## src/rtl/game_pkg.sv

```systemverilog
// Shared state encoding, widths and score arithmetic for the game sequencer.
package game_pkg;

    localparam int unsigned STATE_W = 3;
    localparam int unsigned SCORE_W = 16;

    typedef enum logic [STATE_W-1:0] {
        ST_IDLE = 3'd0,
        ST_PLAY = 3'd1,
        ST_HIT  = 3'd2,
        ST_OVER = 3'd3,
        ST_WIN  = 3'd4
    } game_state_t;

    function automatic logic [SCORE_W-1:0] score_inc(input logic [SCORE_W-1:0] s);
        return (s == '1) ? s : s + SCORE_W'(1);
    endfunction

endpackage

```

## src/rtl/tick_gen.sv

```systemverilog
// Movement tick divider: one-cycle tick every DIV enabled cycles.
// The count parks at zero whenever enable is low.
module tick_gen #(
    parameter int unsigned DIV = 100000
) (
    input  logic clock,
    input  logic reset,
    input  logic enable,
    output logic tick
);

    localparam int unsigned   CW   = (DIV > 1) ? $clog2(DIV) : 1;
    localparam logic [CW-1:0] LAST = CW'(DIV - 1);

    logic [CW-1:0] count;

    // reset is active-low and asynchronous
    always_ff @(posedge clock or negedge reset) begin
        if (!reset) begin
            count <= '0;
        end else if (!enable || count == LAST) begin
            count <= '0;
        end else begin
            count <= count + CW'(1);
        end
    end

    assign tick = enable && (count == LAST);

endmodule

```

## src/rtl/game_sequencer.sv

```systemverilog
// Game flow sequencer: IDLE -> PLAY -> HIT -> PLAY/OVER, with optional WIN.
// Define GAME_SEQ_WIN_EN to let reaching WIN_SCORE coins end the game in WIN.
module game_sequencer
    import game_pkg::*;
#(
    parameter int unsigned TICK_DIV   = 100000,
    parameter int unsigned LIVES      = 3,
    parameter int unsigned HIT_FRAMES = 60,
    parameter int unsigned WIN_SCORE  = 16
) (
    input  logic               vga_clk,
    input  logic               arst_n,
    input  logic               frame_start,
    input  logic               btn_start,
    input  logic               hit_enemy,
    input  logic               hit_coin,
    output logic               tick_en,
    output logic               play_active,
    output logic               respawn,
    output logic               coin_relocate,
    output logic [1:0]         lives,
    output logic [SCORE_W-1:0] score,
    output logic               flash,
    output logic [STATE_W-1:0] state
);

`ifdef GAME_SEQ_WIN_EN
    localparam bit WIN_EN = 1'b1;
`else
    localparam bit WIN_EN = 1'b0;
`endif

    localparam logic [1:0]         LIVES_INIT = 2'(LIVES);
    localparam logic [7:0]         HIT_LAST   = 8'(HIT_FRAMES - 1);
    localparam logic [SCORE_W-1:0] WIN_VAL    = SCORE_W'(WIN_SCORE);

    game_state_t        cur;
    logic               btn_d;
    logic               coin_d;
    logic [7:0]         frame_cnt;
    logic [1:0]         lives_r;
    logic [SCORE_W-1:0] score_r;
    logic [SCORE_W-1:0] score_nxt;
    logic               respawn_r;
    logic               relocate_r;

    logic start_edge;
    logic enemy_hit;
    logic coin_take;
    logic win_hit;

    assign start_edge = btn_start && !btn_d;
    assign enemy_hit  = (cur == ST_PLAY) && frame_start && hit_enemy;
    // An enemy hit in the same cycle swallows the coin pickup.
    assign coin_take  = (cur == ST_PLAY) && hit_coin && !coin_d && !enemy_hit;

    always_comb begin
        score_nxt = score_r;
        if (cur == ST_IDLE && start_edge) begin
            score_nxt = '0;
        end else if (coin_take) begin
            score_nxt = score_inc(score_r);
        end
    end

    assign win_hit = coin_take && (score_r != '1) && (score_nxt == WIN_VAL);

    always_ff @(posedge vga_clk or negedge arst_n) begin
        if (!arst_n) begin
            cur        <= ST_IDLE;
            btn_d      <= 1'b0;
            coin_d     <= 1'b0;
            frame_cnt  <= '0;
            lives_r    <= '0;
            score_r    <= '0;
            respawn_r  <= 1'b0;
            relocate_r <= 1'b0;
        end else begin
            btn_d      <= btn_start;
            coin_d     <= hit_coin;
            score_r    <= score_nxt;
            respawn_r  <= 1'b0;
            relocate_r <= coin_take;
            case (cur)
                ST_IDLE: begin
                    if (start_edge) begin
                        cur       <= ST_PLAY;
                        lives_r   <= LIVES_INIT;
                        respawn_r <= 1'b1;
                    end
                end
                ST_PLAY: begin
                    if (enemy_hit) begin
                        cur       <= ST_HIT;
                        lives_r   <= lives_r - 2'd1;
                        frame_cnt <= '0;
                    end else if (WIN_EN && win_hit) begin
                        cur <= ST_WIN;
                    end
                end
                ST_HIT: begin
                    if (frame_start) begin
                        if (frame_cnt == HIT_LAST) begin
                            frame_cnt <= '0;
                            if (lives_r == 2'd0) begin
                                cur <= ST_OVER;
                            end else begin
                                cur       <= ST_PLAY;
                                respawn_r <= 1'b1;
                            end
                        end else begin
                            frame_cnt <= frame_cnt + 8'd1;
                        end
                    end
                end
                ST_OVER, ST_WIN: begin
                    if (start_edge) begin
                        cur <= ST_IDLE;
                    end
                end
                default: cur <= ST_IDLE;
            endcase
        end
    end

    tick_gen #(
        .DIV (TICK_DIV)
    ) u_tick_gen (
        .clock  (vga_clk),
        .reset  (arst_n),
        .enable (cur == ST_PLAY),
        .tick   (tick_en)
    );

    assign state         = cur;
    assign play_active   = (cur == ST_PLAY);
    assign respawn       = respawn_r;
    assign coin_relocate = relocate_r;
    assign lives         = lives_r;
    assign score         = score_r;
    assign flash         = (cur == ST_HIT)  ? frame_cnt[3]
                         : (cur == ST_OVER) || (cur == ST_WIN);

endmodule

```

## config.mk

```make
export PLATFORM = asap7
export DESIGN_NAME = game_sequencer
export DESIGN_NICKNAME = d
export VERILOG_FILES = /design/src/rtl/game_pkg.sv /design/src/rtl/tick_gen.sv /design/src/rtl/game_sequencer.sv
export SDC_FILE = /design/constraint.sdc
export NUM_CORES = 1
export LEC_CHECK = 0
export BUFFER_PORTS_ARGS = -buffer_cell BUFx2_ASAP7_75t_R
export CORE_UTILIZATION = 50
export CORNER = WC
export DETAILED_ROUTE_END_ITERATION = 16
export PLACE_DENSITY = 0.74
export SYNTH_ARGS = -nofsm -noshare
export SYNTH_HDL_FRONTEND = slang
export SYNTH_SLANG_ARGS = --single-unit
```

## constraint.sdc

```tcl
# times in ps, capacitances in fF
create_clock -name vga_clk -period 460 [get_ports vga_clk]
set_input_delay 92 -clock vga_clk [delete_from_list [all_inputs] [get_ports vga_clk]]
set_output_delay 92 -clock vga_clk [all_outputs]
set_load 0.5 [all_outputs]
```

==> metrics.csv, run 1 <==
metric,value,unit
root_buffer,BUFx2,
cp.required,368,ps
tightest_slew,116.5,ps
first_pass_iters,4,
rsz0062_at_grt,yes,
syn_avg_cell_area,0.1455,um^2
p_seq_share,40.9,%
clkLatencyLatePin,86,ps
drv_slew,0,
endpoint_kind,output pin,
drt_iter0_drc,76,
coreArea,76.05,um^2
worst-setup-path-type,reg -> out,
drive_gt1_share,33.42,%
vias_per_cell,6.333,
syn-cell-area,39.00,um^2
fin_skew,10.50,ps
gp_congestion,0.5619,
io_buffers,30,
dp_slack,19.47,ps
cts_buffers,5,
synth-async-reset-ratio,100.0,%
pin_count,32,
die_width,10.83,um
power_switching,95.07,uW
clk_pin_slew,71,ps
synth_top_cell_by_area,DFFASRHQNx1,
dieArea,117.3,um^2
max-slew-margin-rel,63.60,%
rows,32,
arrival,424,ps
yosysMostFrequentCell,DFFASRHQNx1,
setup_viol,1,
insertedDiodeCount,0,
comb_power_share,39.1,%
synthTopCellsByArea,"DFFASRHQNx1 48%, AND3x1 4.5%, INVx1 3.8%, NAND2x1 3.8%, OR3x1 3.8%",
violations,negative setup slack,
synth_seq_cells,49,
areaGrowthSynthToFinish,21.27,%
layout_setup_ws,-56.01,ps
grt_use_total,7.335,%
start_util,51.29,%
wl,684,um
hold_path.class,in -> async,
grt_max_degree,39,
wl_per_cell,1.562,um
powerDensity,5111,mW/mm^2
pwr-share-clk,20.0,%
dieHeight,10.83,um
cts_sinks,49,
p_sw_share,39.33,%
status,finished with violations,
hpwl,520.5,um
layout.nets,379,
ant_nets,0,
grt_pass1_vias,2650,
startpoint_type,flop,
fin_util,62.19,%
drcViolationCount,0,
yosysWarningCount,1,
grt_pass1_wl,1.171,mm
fmax,1938,MHz
cap_violations,0,
whs,16.52,ps
fillCellCount,462,
synth_top_area_share,47.63,%
syn_inst,268,
power.leakage,493.4,nW
multi_input_area,17.73,um^2
clk_path_buf_depth,2,
seq_area,18.57,um^2
h-tree-depth,2,
period_share,112.2,%
fin_crit,516.0,ps
vias,2774,
cts_tree,done,
worst-path-max-fanout,2,
p_int,146.2,uW
synth_commonest_cells,"49 x DFFASRHQNx1, 34 x INVx1, 20 x AND3x1",
ys.flop_type,DFFASRHQNx1,
synth.distinct_cells,34,
yosysSeqAreaShare,47.63,%
finalHoldViolCount,0,
grt_overflow_total,0,
ir_drop,1628,uV
-- path summary, 6_finish.rpt --
| check | startpoint | endpoint | slack [ps] | cells past startpoint |
|---|---|---|---|---|
| min reg2reg | frame_cnt[0] | frame_cnt[0] | 96 | 1 |
| max reg2reg | u_tick_gen.count[1] | u_tick_gen.count[16] | 18 | 6 |
| min in group vga_clk | hit_coin | coin_d | 23 | 2 |
| min | arst_n | score[1] | 17 | 2 |
| max in group asynchronous | arst_n | u_tick_gen.count[15] | 326 | 3 |
| max | u_tick_gen.count[1] | tick_en | -56 | 5 |
-- power by group through the flow --
stage	Sequential [mW]	Clock, mW	Combinational (mW)
floorplan	0.102	0	0.0688
global placement	0.101	0	0.0929
detailed placement	0.101	0	0.0938
CTS	0.0987	0.0495	0.0947
global route	0.100	0.0519	0.100
finish	0.0988	0.0483	0.0946
-- cell families (layout without fill, tap and decap cells) --
family,Yosys count,in the layout,synth area share (%)
AO/OA/AOI/OAI,46,46,13.61
other,2,50,0.2243
flip-flops,49,49,47.63
XOR/XNOR,7,7,2.879
buffers and inverters,48,106,6.692
AND/OR/NAND/NOR,116,116,28.97
-- layer usage --
metal  up-vias  GRT usage [%]  wire length [um]
M1        1079              -                 -
M7           -              0                 0
M6           0              0                 0
M4          16          2.307                55
M2        1544          17.19               265
M5           0          1.563                12
M3         135          14.76               351
-- registers in the layout, summed over array words and instances (netlist names), 2 cells and up --
name	flops
state	2
lives	2
u_tick_gen.count	17
frame_cnt	8
score	16
-- layout make-up --
type | instances | area share [%]
Clock inverter | 2 | 0.3391
Timing Repair Buffer | 63 | 9.895
Tie cell | 50 | 4.624
Inverter | 35 | 3.298
Clock buffer | 6 | 1.141
Multi-Input combinational cell | 169 | 37.48
Tap cell | 64 | 3.946
Sequential cell | 49 | 39.27
-- layout by cell type, fill, tap and decap left out, types with 2 or more instances in the layout --
master / Yosys / layout
OAI21x1: 11 / 11
AND2x4: 3 / 3
XOR2x2: 3 / 3
BUFx2: 9 / 66
AOI211x1: 2 / 2
AO221x1: 5 / 5
AND5x1: 2 / 2
AOI21x1: 4 / 4
AND3x2: 6 / 6
AND4x1: 2 / 2
OA21x2: 5 / 5
NOR3x1: 3 / 3
OR3x1: 17 / 17
AND2x2: 13 / 13
AND3x1: 20 / 20
OR2x2: 9 / 9
XNOR2x2: 4 / 4
OR4x1: 9 / 9
INVx1: 34 / 33
NAND2x1: 17 / 17
NOR2x1: 7 / 7
INVx2: 1 / 2
DFFASRHQNx1: 49 / 49
TIEHIx1: 1 / 49
OA211x2: 8 / 8
AO21x1: 9 / 9
OR5x1: 6 / 6
-- through the flow --
stage	power, mW	std cells	cell area, um^2	setup TNS, ps
after floorplan	0.1708	316	41.10	0
after global placement	0.1935	425	46.20	0
after detailed placement	0.1946	425	46.20	0
after CTS	0.2430	437	47.21	-62.63
after global routing	0.2523	438	47.30	-74.62
final	0.2417	438	47.30	-56.01
-- repair_timing --
action | CTS | global route
endpoints found under the setup margin | 1 | 2
pin swaps | 2 | 0
gates resized for setup | 1 | 1
hold buffers | 3 | 0
setup buffers | 1 | 1
hold endpoints to repair | 13 | 0
-- critical path: stages, from the launching register on --
cell and delay (ps):
DFFASRHQNx1 108, OR5x1 82, OR5x1 64, INVx1 20, AND3x1 39, BUFx3 26
Note: power is estimated with default switching activity, not from simulation.
==> run 2, diff against run 1 <==
--- a/config.mk
+++ b/config.mk
@@ -9,7 +9,8 @@
 export CORE_UTILIZATION = 50
 export CORNER = WC
 export DETAILED_ROUTE_END_ITERATION = 16
-export PLACE_DENSITY = 0.74
+export PLACE_DENSITY = 0.84
+export SKIP_LAST_GASP = 1
 export SYNTH_ARGS = -nofsm -noshare
 export SYNTH_HDL_FRONTEND = slang
 export SYNTH_SLANG_ARGS = --single-unit
==> metrics.csv, run 2 (synthesis gave the netlist of run 1 again) <==
metric,value,unit
insertedDiodeCount,0,
path_buf_inv,2,
areaGrowthSynthToFinish,23.29,%
dieArea,117.3,um^2
max-slew-margin-rel,50.99,%
endpoint_kind,output pin,
wl,682,um
seq_area,18.57,um^2
h-tree-depth,2,
powerDensity,5239,mW/mm^2
tightest_slew,156.8,ps
pwr-share-clk,21.7,%
p_sw_share,37.65,%
hold_path.class,in -> async,
cap_violations,0,
instances_no_fill,446,
startpoint_type,flop,
first_pass_iters,4,
pin_count,32,
drive_gt1_share,34.55,%
grt_overflow_total,0,
m2_length,251,um
period_share,112.2,%
grt_pass1_wl,1.140,mm
largest_register_ffs,17,
fin_util,63.23,%
m4_usage,2.140,%
fmax,1937,MHz
cts_tree,done,
start_util,51.29,%
cp_common_cell,OR5x1,
cts_buffers,5,
layout_setup_ws,-56.32,ps
fin_skew,10.78,ps
p_seq_share,39.1,%
hpwl,529.9,um
ant_nets,0,
drcViolationCount,0,
fillCellCount,394,
status,finished with violations,
finalHoldViolCount,0,
p_total,251.9,uW
multi_input_area,17.79,um^2
grt_pass1_vias,2616,
use_m2,16.42,%
comb_power_share,39.2,%
layout_common_cells,"72 x BUFx2, 49 x DFFASRHQNx1, 49 x TIEHIx1",
drv_slew,0,
vias,2797,
setup_viol,16,
gp_congestion,0.5608,
rsz0062_at_grt,yes,
power.leakage,514.0,nW
worst-path-max-fanout,2,
clkLatencyLatePin,85,ps
layout_commonest_cell,BUFx2,
cp.required,368,ps
drt_iter0_drc,42,
grt-busiest-layer,M2,
p_int,156.6,uW
root_buffer,BUFx2,
violations,negative setup slack,
final_area,48.08,um^2
cpMaxStageDelayCell,DFFASRHQNx1,
die_width,10.83,um
worst-setup-path-type,reg -> out,
fin_crit,516.3,ps
dieHeight,10.83,um
wl_m4,68,um
io_buffers,30,
grt_use_total,7.184,%
arrival,424,ps
grt_max_degree,27,
grtUsagem3,14.97,%
clk_pin_slew,66,ps
place_area,46.39,um^2
max_stage_delay,106,ps
path_cells,"OR5x1, OR5x1, INVx1, AND3x1, BUFx3",
dp.cells,428,
vias_per_cell,6.271,
wl_per_cell,1.529,um
cts_sinks,49,
whs,18.27,ps
top_register,u_tick_gen.count,
coreArea,76.05,um^2
layout.nets,387,
power_switching,94.84,uW
clk_path_buf_depth,2,
rows,32,
wl_m3,351,um
ir_drop,1427,uV
path_delay_family,simple AND/OR/NAND/NOR gates,
run 2: cell count changes in the layout (fill, tap and decap cells not counted), sizes merged:
| cell | delta |
|---|---|
| INV | -1 |
| BUF | +9 |
run 2: per-stage QoR:
step	setup WS [ps]	TNS (ps)
after floorplan	0.7492	0
after global placement	27.09	0
final	-56.32	-668.6
after detailed placement	17.12	0
after CTS	-58.58	-368.0
after global routing	-70.02	-816.0
run 2: path summary, 6_finish.rpt:
path,start,endpoint,slack (ps),cells past startpoint
max,u_tick_gen.count[0],tick_en,-56,5
min,arst_n,u_tick_gen.count[1],18,1
max reg2reg,u_tick_gen.count[0],u_tick_gen.count[12],-49,11
min reg2reg,frame_cnt[0],frame_cnt[0],96,1
max in group asynchronous,arst_n,score[9],297,2
min in group vga_clk,btn_start,btn_d,25,2
run 2: repair_timing:
action	in CTS	in global routing
hold buffers	1	1
setup buffers	6	2
endpoints found under the hold margin	1	1
resized for setup	1	3
endpoints found under the setup margin	1	16
pin swaps	2	2
run 2: cell type report:
class                      count  area share, %
tap                           64          3.881
clock buffer                   7          1.607
sequential                    49          38.63
inverter                      35          3.214
clock inverter                 1         0.1819
multi-input combinational    169          36.99
timing repair buffer          71          10.95
tie                           50          4.548
run 2: worst register-to-register path, delay by kind of cell (launching register included):
family	cells	stage delay, ps
AOI/OAI and AO/OA	1	27
DFF	1	106
and+or+nand+nor	3	180
buffers and inverters	7	195
run 2: layer usage:
layer  share of wire [%]  up-vias
M1                     -     1094
M5                   1.6        0
M4                    10       18
M6                     0        0
M3                    51      166
M7                     0        -
M2                    37     1519
run 2: power by group through the flow:
stage                     Combinational [mW]  Clock, mW  Sequential, mW
after floorplan                       0.0688          0           0.102
after global placement                0.0952          0           0.100
after detailed placement              0.0966          0           0.100
after CTS                             0.0969     0.0553          0.0984
after global routing                   0.104     0.0584          0.0995
final                                 0.0988     0.0546          0.0985
==> run 3, diff against run 2 <==
--- a/config.mk
+++ b/config.mk
@@ -5,11 +5,12 @@
 export SDC_FILE = /design/constraint.sdc
 export NUM_CORES = 1
 export LEC_CHECK = 0
+export ABC_AREA = 1
 export BUFFER_PORTS_ARGS = -buffer_cell BUFx2_ASAP7_75t_R
 export CORE_UTILIZATION = 50
 export CORNER = WC
 export DETAILED_ROUTE_END_ITERATION = 16
-export PLACE_DENSITY = 0.84
+export PLACE_DENSITY = 0.83
 export SKIP_LAST_GASP = 1
 export SYNTH_ARGS = -nofsm -noshare
 export SYNTH_HDL_FRONTEND = slang
==> metrics.csv, run 3 <==
metric,value,unit
syn_inst,334,
drcViolationCount,0,
clk_path_buf_depth,2,
cp.required,368,ps
layout_common_cells,"57 x BUFx2, 56 x NOR2x1, 49 x DFFASRHQNx1, 49 x TIEHIx1, 48 x INVx1",
setup.worst_path.end,tick_en,
start_util,52.32,%
rr_worst_depth,7,
whs,14.48,ps
h-tree-depth,2,
synth.distinct_cells,29,
grt_pass1_vias,2905,
cap_violations,0,
fin_skew,12.87,ps
dieHeight,11.53,um
yosysMostFrequentCell,NOR2x1,
arrival,368,ps
layout_commonest_cell,BUFx2,
synthTopCellsByArea,"DFFASRHQNx1 41%, NOR2x1 11%, NAND2x1 9.3%, OAI21x1 6.2%, XOR2x2 4.9%",
hold_path.class,in -> async,
syn-cell-area,45.39,um^2
grt_overflow_total,0,
ant_nets,0,
wl,732,um
fin_util,62.10,%
grt_use_total,7.002,%
ir_drop,2379,uV
hpwl,582,um
drive_gt1_share,24.09,%
fmax,2176,MHz
dieArea,132.9,um^2
tightest_slew,147.3,ps
gp_congestion,0.5623,
power.leakage,539.6,nW
wl_per_cell,1.441,um
grt_pass1_wl,1.253,mm
fin_crit,459.5,ps
layout.nets,445,
place_area,51.86,um^2
clk_pin_slew,73,ps
ys.flop_type,DFFASRHQNx1,
fillCellCount,488,
clkLatencyLatePin,88,ps
cts_sinks,49,
r2r_end,frame_cnt[4],
areaGrowthSynthToFinish,18.69,%
yosysWarningCount,1,
vias_per_cell,5.931,
largest_register_ffs,17,
worst-path-max-fanout,4,
cts_tree,done,
synth_top_area_share,40.93,%
seq_area,18.57,um^2
vias,3013,
yosysSeqAreaShare,40.93,%
syn_avg_cell_area,0.1359,um^2
synth_commonest_cells,"56 x NOR2x1, 49 x DFFASRHQNx1, 49 x INVx1",
max-slew-margin-rel,53.96,%
crit_start,u_tick_gen.count[12],
root_buffer,BUFx2,
grt_max_degree,29,
multi_input_area,23.87,um^2
endpoint_kind,output pin,
die_width,11.53,um
r2r-start,state[0],
cts_buffers,5,
finalHoldViolCount,0,
startpoint_type,flop,
insertedDiodeCount,0,
status,completed,
drv_slew,0,
synth_seq_cells,49,
rsz0062_at_grt,yes,
final_area,53.87,um^2
io_buffers,30,
fin_tns_setup,0,ps
synth-async-reset-ratio,100.0,%
pin_count,32,
worst-setup-path-type,reg -> out,
reg2reg_slack,18,ps
first_pass_iters,2,
rows,34,
drt_iter0_drc,60,
synth_top_cell_by_area,DFFASRHQNx1,
period_share,99.90,%
coreArea,86.75,um^2
powerDensity,5968,mW/mm^2
p_total,321.5,uW
top_register,u_tick_gen.count,
setup_viol,0,
run 3: logic make-up after synthesis:
group | synth area share (%)
buffers and inverters | 6.425
DFF | 40.93
AOI/OAI and AO/OA | 12.24
xor gates and xnor gates | 6.007
and+or+nand+nor | 34.21
other | 0.1927
run 3: how the worst min path moves through the flow:
stage,startpoint,to,slack (ps),cells past startpoint
finish,arst_n,lives[0],14,1
global placement,score[8],score[8],88,1
global route,arst_n,lives[0],14,1
CTS,btn_start,btn_d,0.2,1
floorplan,arst_n,btn_d,64,0
detailed placement,score[5],score[5],91,1
run 3: report_power, final:
part / leakage (nW) / switching (mW) / internal (mW)
Sequential: 96.4 / 0.0254 / 0.0997
Combinational: 433 / 0.0835 / 0.0646
Clock: 10.0 / 0.0309 / 0.0169
Total: 540 / 0.140 / 0.181
run 3: per-layer routing:
metal | global-route usage (%) | vias up | wire (um)
M7 | 0 | - | 0
M6 | 0 | 0 | 0
M5 | 1.453 | 0 | 17
M4 | 1.823 | 20 | 60
M3 | 14.83 | 146 | 373
M2 | 15.89 | 1653 | 280
M1 | - | 1194 | -
run 3: worst max-delay path: stages (launching register included):
cell         delay [ps]
DFFASRHQNx1         119
INVx1                35
OR4x1                73
NOR3x1               23
BUFx3                30
run 3: through the flow:
step,setup WS (ps),cells
final,0.4518,508
after global routing,-16.86,508
after CTS,-13.23,499
after detailed placement,31.33,483
after global placement,38.94,483
after floorplan,14.75,382
run 3: cell type report:
| class | count | share of cell area [%] |
|---|---|---|
| Timing Repair Buffer | 55 | 7.659 |
| Multi-Input combinational cell | 225 | 44.30 |
| Inverter | 53 | 4.547 |
| Sequential cell | 49 | 34.48 |
| Tap cell | 68 | 3.681 |
| Clock inverter | 1 | 0.1353 |
| Clock buffer | 7 | 1.137 |
| Tie cell | 50 | 4.060 |
run 3: timing repair:
item	in CTS	in global routing
pin swaps	3	3
endpoints found under the hold margin	0	2
hold buffers	0	2
gates resized for setup	2	1
setup endpoints to repair	1	1
setup buffers	8	7
